<file path="src/rtl/alu_req_arbiter_if.sv">
`default_nettype none
// ============================================================================
// alu_req_arbiter_if : requester/response/ALU bundle for alu_req_arbiter
// Revision 1.0
// ============================================================================
interface alu_req_arbiter_if #(
  parameter int TAG_W = 2
);
  logic             req0_valid;
  logic             req0_ready;
  logic [3:0]       req0_op;
  logic [3:0]       req0_a;
  logic [3:0]       req0_b;
  logic [TAG_W-1:0] req0_tag;

  logic             req1_valid;
  logic             req1_ready;
  logic [3:0]       req1_op;
  logic [3:0]       req1_a;
  logic [3:0]       req1_b;
  logic [TAG_W-1:0] req1_tag;

  logic             rsp0_valid;
  logic             rsp0_ready;
  logic [7:0]       rsp0_data;
  logic [TAG_W-1:0] rsp0_tag;

  logic             rsp1_valid;
  logic             rsp1_ready;
  logic [7:0]       rsp1_data;
  logic [TAG_W-1:0] rsp1_tag;

  logic [3:0]       alu_op;
  logic [3:0]       alu_a;
  logic [3:0]       alu_b;
  logic [7:0]       alu_res;

  logic             busy;
  logic [7:0]       err_count;

  modport master (
    output req0_valid, req0_op, req0_a, req0_b, req0_tag,
    output req1_valid, req1_op, req1_a, req1_b, req1_tag,
    output rsp0_ready, rsp1_ready, alu_res,
    input  req0_ready, req1_ready,
    input  rsp0_valid, rsp0_data, rsp0_tag,
    input  rsp1_valid, rsp1_data, rsp1_tag,
    input  alu_op, alu_a, alu_b, busy, err_count
  );

  modport slave (
    input  req0_valid, req0_op, req0_a, req0_b, req0_tag,
    input  req1_valid, req1_op, req1_a, req1_b, req1_tag,
    input  rsp0_ready, rsp1_ready, alu_res,
    output req0_ready, req1_ready,
    output rsp0_valid, rsp0_data, rsp0_tag,
    output rsp1_valid, rsp1_data, rsp1_tag,
    output alu_op, alu_a, alu_b, busy, err_count
  );
endinterface
`default_nettype wire

</file>
<file path="src/rtl/alu_req_arbiter.sv">
`default_nettype none
// ============================================================================
// alu_req_arbiter : round-robin two-requester command front-end for the 4-bit ALU
// Revision 1.0
// ============================================================================
module alu_req_arbiter #(
  parameter int TAG_W = 2
) (
  input  wire              clk,
  input  wire              rst,
  alu_req_arbiter_if.slave bus
);

  typedef enum logic [1:0] {
    IDLE = 2'd0,
    EXEC = 2'd1,
    RESP = 2'd2
  } state_e;

  state_e           state_q;
  logic             last_grant_q;
  logic             owner_q;
  logic [3:0]       op_q;
  logic [3:0]       a_q;
  logic [3:0]       b_q;
  logic [TAG_W-1:0] tag_q;
  logic [7:0]       result_q;
  logic [7:0]       err_count_q;

  logic             owner_d;
  logic [7:0]       err_count_d;
  logic             rsp_hs;

  // Requester 1 wins only when alone or when requester 0 was served last.
  always_comb begin
    owner_d = 1'b0;
    if (bus.req1_valid && (!bus.req0_valid || !last_grant_q)) begin
      owner_d = 1'b1;
    end
  end

  always_comb begin
    err_count_d = err_count_q;
    if (bus.alu_res[4] && (err_count_q != 8'hFF)) begin
      err_count_d = err_count_q + 8'd1;
    end
  end

  assign rsp_hs = owner_q ? bus.rsp1_ready : bus.rsp0_ready;

  always_ff @(posedge clk) begin
    if (rst) begin
      state_q      <= IDLE;
      last_grant_q <= 1'b1;
      owner_q      <= 1'b0;
      op_q         <= 4'd0;
      a_q          <= 4'd0;
      b_q          <= 4'd0;
      tag_q        <= '0;
      result_q     <= 8'd0;
      err_count_q  <= 8'd0;
    end else begin
      case (state_q)
        IDLE: begin
          if (bus.req0_valid || bus.req1_valid) begin
            op_q         <= owner_d ? bus.req1_op  : bus.req0_op;
            a_q          <= owner_d ? bus.req1_a   : bus.req0_a;
            b_q          <= owner_d ? bus.req1_b   : bus.req0_b;
            tag_q        <= owner_d ? bus.req1_tag : bus.req0_tag;
            owner_q      <= owner_d;
            last_grant_q <= owner_d;
            state_q      <= EXEC;
          end
        end
        EXEC: begin
          result_q    <= bus.alu_res;
          err_count_q <= err_count_d;
          state_q     <= RESP;
        end
        RESP: begin
          if (rsp_hs) begin
            state_q <= IDLE;
          end
        end
        default: state_q <= IDLE;
      endcase
    end
  end

  assign bus.req0_ready = (state_q == IDLE) && bus.req0_valid && !owner_d;
  assign bus.req1_ready = (state_q == IDLE) && owner_d;

  assign bus.rsp0_valid = (state_q == RESP) && !owner_q;
  assign bus.rsp1_valid = (state_q == RESP) && owner_q;
  assign bus.rsp0_data  = result_q;
  assign bus.rsp1_data  = result_q;
  assign bus.rsp0_tag   = tag_q;
  assign bus.rsp1_tag   = tag_q;

  // Issue registers double as the ALU drive so the ALU inputs never glitch.
  assign bus.alu_op     = op_q;
  assign bus.alu_a      = a_q;
  assign bus.alu_b      = b_q;

  assign bus.busy       = (state_q != IDLE);
  assign bus.err_count  = err_count_q;

endmodule
`default_nettype wire
</file>
<file path="src/flat_wrapper.sv">
// flat-port wrapper written by rule: the top's interface ports become plain ports
module alu_req_arbiter_flat 
#(
  parameter int TAG_W = 2
)
  (clk, rst, bus_req0_valid, bus_req0_op, bus_req0_a, bus_req0_b, bus_req0_tag, bus_req1_valid, bus_req1_op, bus_req1_a, bus_req1_b, bus_req1_tag, bus_rsp0_ready, bus_rsp1_ready, bus_alu_res, bus_req0_ready, bus_req1_ready, bus_rsp0_valid, bus_rsp0_data, bus_rsp0_tag, bus_rsp1_valid, bus_rsp1_data, bus_rsp1_tag, bus_alu_op, bus_alu_a, bus_alu_b, bus_busy, bus_err_count);
  alu_req_arbiter_if #(.TAG_W(TAG_W)) bus_i ();
  input  wire clk;
  input  wire rst;
  input wire logic [$bits(bus_i.req0_valid)-1:0] bus_req0_valid;
  input wire logic [$bits(bus_i.req0_op)-1:0] bus_req0_op;
  input wire logic [$bits(bus_i.req0_a)-1:0] bus_req0_a;
  input wire logic [$bits(bus_i.req0_b)-1:0] bus_req0_b;
  input wire logic [$bits(bus_i.req0_tag)-1:0] bus_req0_tag;
  input wire logic [$bits(bus_i.req1_valid)-1:0] bus_req1_valid;
  input wire logic [$bits(bus_i.req1_op)-1:0] bus_req1_op;
  input wire logic [$bits(bus_i.req1_a)-1:0] bus_req1_a;
  input wire logic [$bits(bus_i.req1_b)-1:0] bus_req1_b;
  input wire logic [$bits(bus_i.req1_tag)-1:0] bus_req1_tag;
  input wire logic [$bits(bus_i.rsp0_ready)-1:0] bus_rsp0_ready;
  input wire logic [$bits(bus_i.rsp1_ready)-1:0] bus_rsp1_ready;
  input wire logic [$bits(bus_i.alu_res)-1:0] bus_alu_res;
  output wire logic [$bits(bus_i.req0_ready)-1:0] bus_req0_ready;
  output wire logic [$bits(bus_i.req1_ready)-1:0] bus_req1_ready;
  output wire logic [$bits(bus_i.rsp0_valid)-1:0] bus_rsp0_valid;
  output wire logic [$bits(bus_i.rsp0_data)-1:0] bus_rsp0_data;
  output wire logic [$bits(bus_i.rsp0_tag)-1:0] bus_rsp0_tag;
  output wire logic [$bits(bus_i.rsp1_valid)-1:0] bus_rsp1_valid;
  output wire logic [$bits(bus_i.rsp1_data)-1:0] bus_rsp1_data;
  output wire logic [$bits(bus_i.rsp1_tag)-1:0] bus_rsp1_tag;
  output wire logic [$bits(bus_i.alu_op)-1:0] bus_alu_op;
  output wire logic [$bits(bus_i.alu_a)-1:0] bus_alu_a;
  output wire logic [$bits(bus_i.alu_b)-1:0] bus_alu_b;
  output wire logic [$bits(bus_i.busy)-1:0] bus_busy;
  output wire logic [$bits(bus_i.err_count)-1:0] bus_err_count;
  assign bus_i.req0_valid = bus_req0_valid;
  assign bus_i.req0_op = bus_req0_op;
  assign bus_i.req0_a = bus_req0_a;
  assign bus_i.req0_b = bus_req0_b;
  assign bus_i.req0_tag = bus_req0_tag;
  assign bus_i.req1_valid = bus_req1_valid;
  assign bus_i.req1_op = bus_req1_op;
  assign bus_i.req1_a = bus_req1_a;
  assign bus_i.req1_b = bus_req1_b;
  assign bus_i.req1_tag = bus_req1_tag;
  assign bus_i.rsp0_ready = bus_rsp0_ready;
  assign bus_i.rsp1_ready = bus_rsp1_ready;
  assign bus_i.alu_res = bus_alu_res;
  assign bus_req0_ready = bus_i.req0_ready;
  assign bus_req1_ready = bus_i.req1_ready;
  assign bus_rsp0_valid = bus_i.rsp0_valid;
  assign bus_rsp0_data = bus_i.rsp0_data;
  assign bus_rsp0_tag = bus_i.rsp0_tag;
  assign bus_rsp1_valid = bus_i.rsp1_valid;
  assign bus_rsp1_data = bus_i.rsp1_data;
  assign bus_rsp1_tag = bus_i.rsp1_tag;
  assign bus_alu_op = bus_i.alu_op;
  assign bus_alu_a = bus_i.alu_a;
  assign bus_alu_b = bus_i.alu_b;
  assign bus_busy = bus_i.busy;
  assign bus_err_count = bus_i.err_count;
  alu_req_arbiter #(.TAG_W(TAG_W)) u_core (.clk(clk), .rst(rst), .bus(bus_i));
endmodule
</file>
<file path="config.mk">
export PLATFORM = asap7
export DESIGN_NAME = alu_req_arbiter_flat
export DESIGN_NICKNAME = d
export VERILOG_FILES = /design/src/rtl/alu_req_arbiter_if.sv /design/src/rtl/alu_req_arbiter.sv /design/src/flat_wrapper.sv
export SDC_FILE = /design/constraint.sdc
export NUM_CORES = 1
export LEC_CHECK = 0
export BUFFER_PORTS_ARGS = -buffer_cell BUFx2_ASAP7_75t_R
export CAP_MARGIN = 20
export CORE_ASPECT_RATIO = 0.8
export CORE_MARGIN = 1
export CORE_UTILIZATION = 35
export CORNER = WC
export DETAILED_ROUTE_END_ITERATION = 8
export GPL_ROUTABILITY_DRIVEN = 0
export PLACE_DENSITY = 0.58
export REMOVE_ABC_BUFFERS = 1
export SETUP_SLACK_MARGIN = 20.0
export SYNTH_ARGS = -nofsm -noshare
export SYNTH_HDL_FRONTEND = slang
export SYNTH_SLANG_ARGS = --single-unit
export TNS_END_PERCENT = 30
</file>
<file path="constraint.sdc">
# times in ps, capacitances in fF
create_clock -name clk -period 480 [get_ports clk]
set_input_delay 24 -clock clk [delete_from_list [all_inputs] [get_ports clk]]
set_output_delay 24 -clock clk [all_outputs]
set_load 10 [all_outputs]
</file>
==> impl_metrics.json <==
{
  "worstMarginPinSlew_ps": 173.1,
  "vias": 2201,
  "peakVddDrop_v": 0.001498,
  "min-delay-start": "bus_req0_b[2]",
  "skew_ps": 7.776,
  "dieWidth_microns": 11.66,
  "finalSetupTns_ps": 0,
  "synth_area_sq_um": 26.14,
  "finalCritPeriodShare": 0.8186,
  "topRoutingLayerUsed": "M5",
  "yosys_register_bits": 34,
  "place_inst": 336,
  "fin_crit_ps": 392.9,
  "fmaxAchievable_mhz": 2545,
  "synth_area_leaders": "DFFHQNx1, AOI21x1, OA211x2",
  "fin_cells": 364,
  "holdWs_ps": 1.734,
  "start_util": 0.3598,
  "finalHoldViolations": 0,
  "ys.flop_type": "DFFHQNx1",
  "p_leak_nw": 419.9,
  "cts_tree": "done",
  "min_path_type": "in2reg",
  "netlist.area_leader.share": 0.3793,
  "seq_area_frac_synth": 0.3793,
  "crit_path_max_fanout": 5,
  "die_area_sq_um": 113.5,
  "grt_max_degree": 24,
  "grt_pass1_vias": 2169,
  "synth_cell_types": 20,
  "outcome": "completed",
  "yosys-top-cells-count": "INVx1, DFFHQNx1, AOI21x1",
  "cp-end-kind": "flip-flop",
  "drc": 0,
  "antenna_cells": 0,
  "drt_first_pass_iters": 4,
  "dieHeight_microns": 9.730,
  "m4_length_microns": 55,
  "clock_latency_ps": 75,
  "total_power_uw": 195.9,
  "grt_overflow_total": 0,
  "critical_path_class": "reg2reg",
  "viasPerCell": 6.047,
  "arrival_ps": 467,
  "r2r_start": "u_core.bus.err_count[0]",
  "drt_wl_total_microns": 587,
  "rows": 28,
  "drive_above_1_share": 0.4935,
  "worst_setup_path_start_kind": "flip-flop",
  "groute.usage.overall": 0.06351,
  "m2_length_microns": 240,
  "rsz0062_at_grt": "false",
  "cp.required_ps": 554,
  "grt_pass1_wl_microns": 957,
  "io_pins": 87,
  "syn_avg_cell_area_sq_um": 0.1188,
  "slew_violations": 0,
  "synth_most_common_cell": "INVx1",
  "cts_setup_buffers": 0,
  "crit_path_start": "u_core.bus.err_count[0]",
  "async_flop_share": 0,
  "drtIter0Drc": 45,
  "setup_viol": 0,
  "clk_pin_slew_ps": 49,
  "numCtsBuffers": 5,
  "wire_per_inst_microns": 1.613,
  "yosys.area.top_type": "DFFHQNx1",
  "wl_m3_microns": 248,
  "core_area_sq_um": 72.67,
  "drtAntennaViolNets": 0,
  "max-slew-margin-rel": 0.4590,
  "cts.sinks": 34,
  "p_per_area_nw_per_um2": 5712,
  "cap_violations": 0,
  "yosysWarnings": 1,
  "area_delta_synth_final_pct": 31.18,
  "cts_max_level": 2,
  "final_net_count": 349,
  "synthCells": 220,
  "clockRootBuffer": "BUFx2",
  "hpwl_microns": 453.1,
  "clock_path_buffers": 2,
  "io_buffer_count": 86
}
[worst paths after layout]
check	to	slack, ps	depth (start not counted)
worst min-delay path	u_core.bus.alu_b[2]	2	4
worst max register to register	u_core.bus.err_count[6]	87	4
worst max-delay path	u_core.bus.err_count[6]	87	4
worst min register to register	u_core.bus.err_count[7]	84	1
[final cells by class]
cell class / instances / area (sq um)
tap: 56 / 1.633
timing repair buffer: 111 / 8.092
fill: 436 / 38.37
clock buffer: 8 / 0.7582
multi-input combinational: 114 / 12.10
inverter: 41 / 1.793
sequential: 34 / 9.914
[what timing repair did]
item / in CTS / in global routing
endpoints found under the hold margin: 14 / 6
hold buffers: 14 / 6
gates resized for setup: 0 / 0
[where the power goes]
group	total, mW	switching [mW]	internal, mW
clock network	0.0407	0.0210	0.0196
logic	0.0773	0.0530	0.0240
registers	0.0779	0.00320	0.0746
[routing by layer]
layer / up-vias / track usage
M4: 54 / 0.03116
M5: 0 / 0.03450
M6: 0 / 0
M2: 1111 / 0.1403
M1: 897 / -
M3: 139 / 0.1080
M7: - / 0
[flip-flops by register name, indices dropped and copies added (netlist names)]
register,cells
u_core.bus.alu_b,4
u_core.bus.alu_a,4
u_core.bus.err_count,8
u_core.bus.alu_op,4
u_core.bus.rsp0_tag,2
u_core.bus.rsp0_data,8
u_core.owner_q,1
u_core.last_grant_q,1
u_core.state_q,2
[through the flow]
| stage | util | setup slack (ps) | instance area, sq um |
|---|---|---|---|
| global placement | 0.4414 | 95.36 | 32.08 |
| finish | 0.4719 | 87.07 | 34.29 |
| CTS | 0.4659 | 86.27 | 33.85 |
| floorplan | - | 21.78 | 23.81 |
| detailed placement | 0.4414 | 93.62 | 32.08 |
| global route | 0.4719 | 74.36 | 34.29 |
[critical path: stages (launching register included)]
cell and delay (ps):
DFFHQNx1 110, OR4x1 72, OR5x1 100, OR3x1 59, OA211x2 51
[placed cells by master (no fill, tap or decap)]
master,count
INVx1,41
OAI21x1,4
AO21x1,17
DFFHQNx1,34
OA21x2,5
AND3x1,3
AND2x2,3
OA211x2,23
OR5x1,1
BUFx10,1
NOR2x1,5
BUFx4f,1
AOI21x1,32
OR3x1,12
AOI211x1,2
BUFx2,117
OR4x1,2
OR2x4,1
AO22x1,1
AND4x1,2
OR2x2,1
[kinds of logic after synthesis]
kind of cell           count (synthesis)  synth area share
AOI/OAI and AO/OA                     84            0.3581
buffers and inverters                 72            0.1578
DFF                                   34            0.3793
and+or+nand+nor                       30            0.1049
No activity file was read; power rests on OpenSTA's default activity.
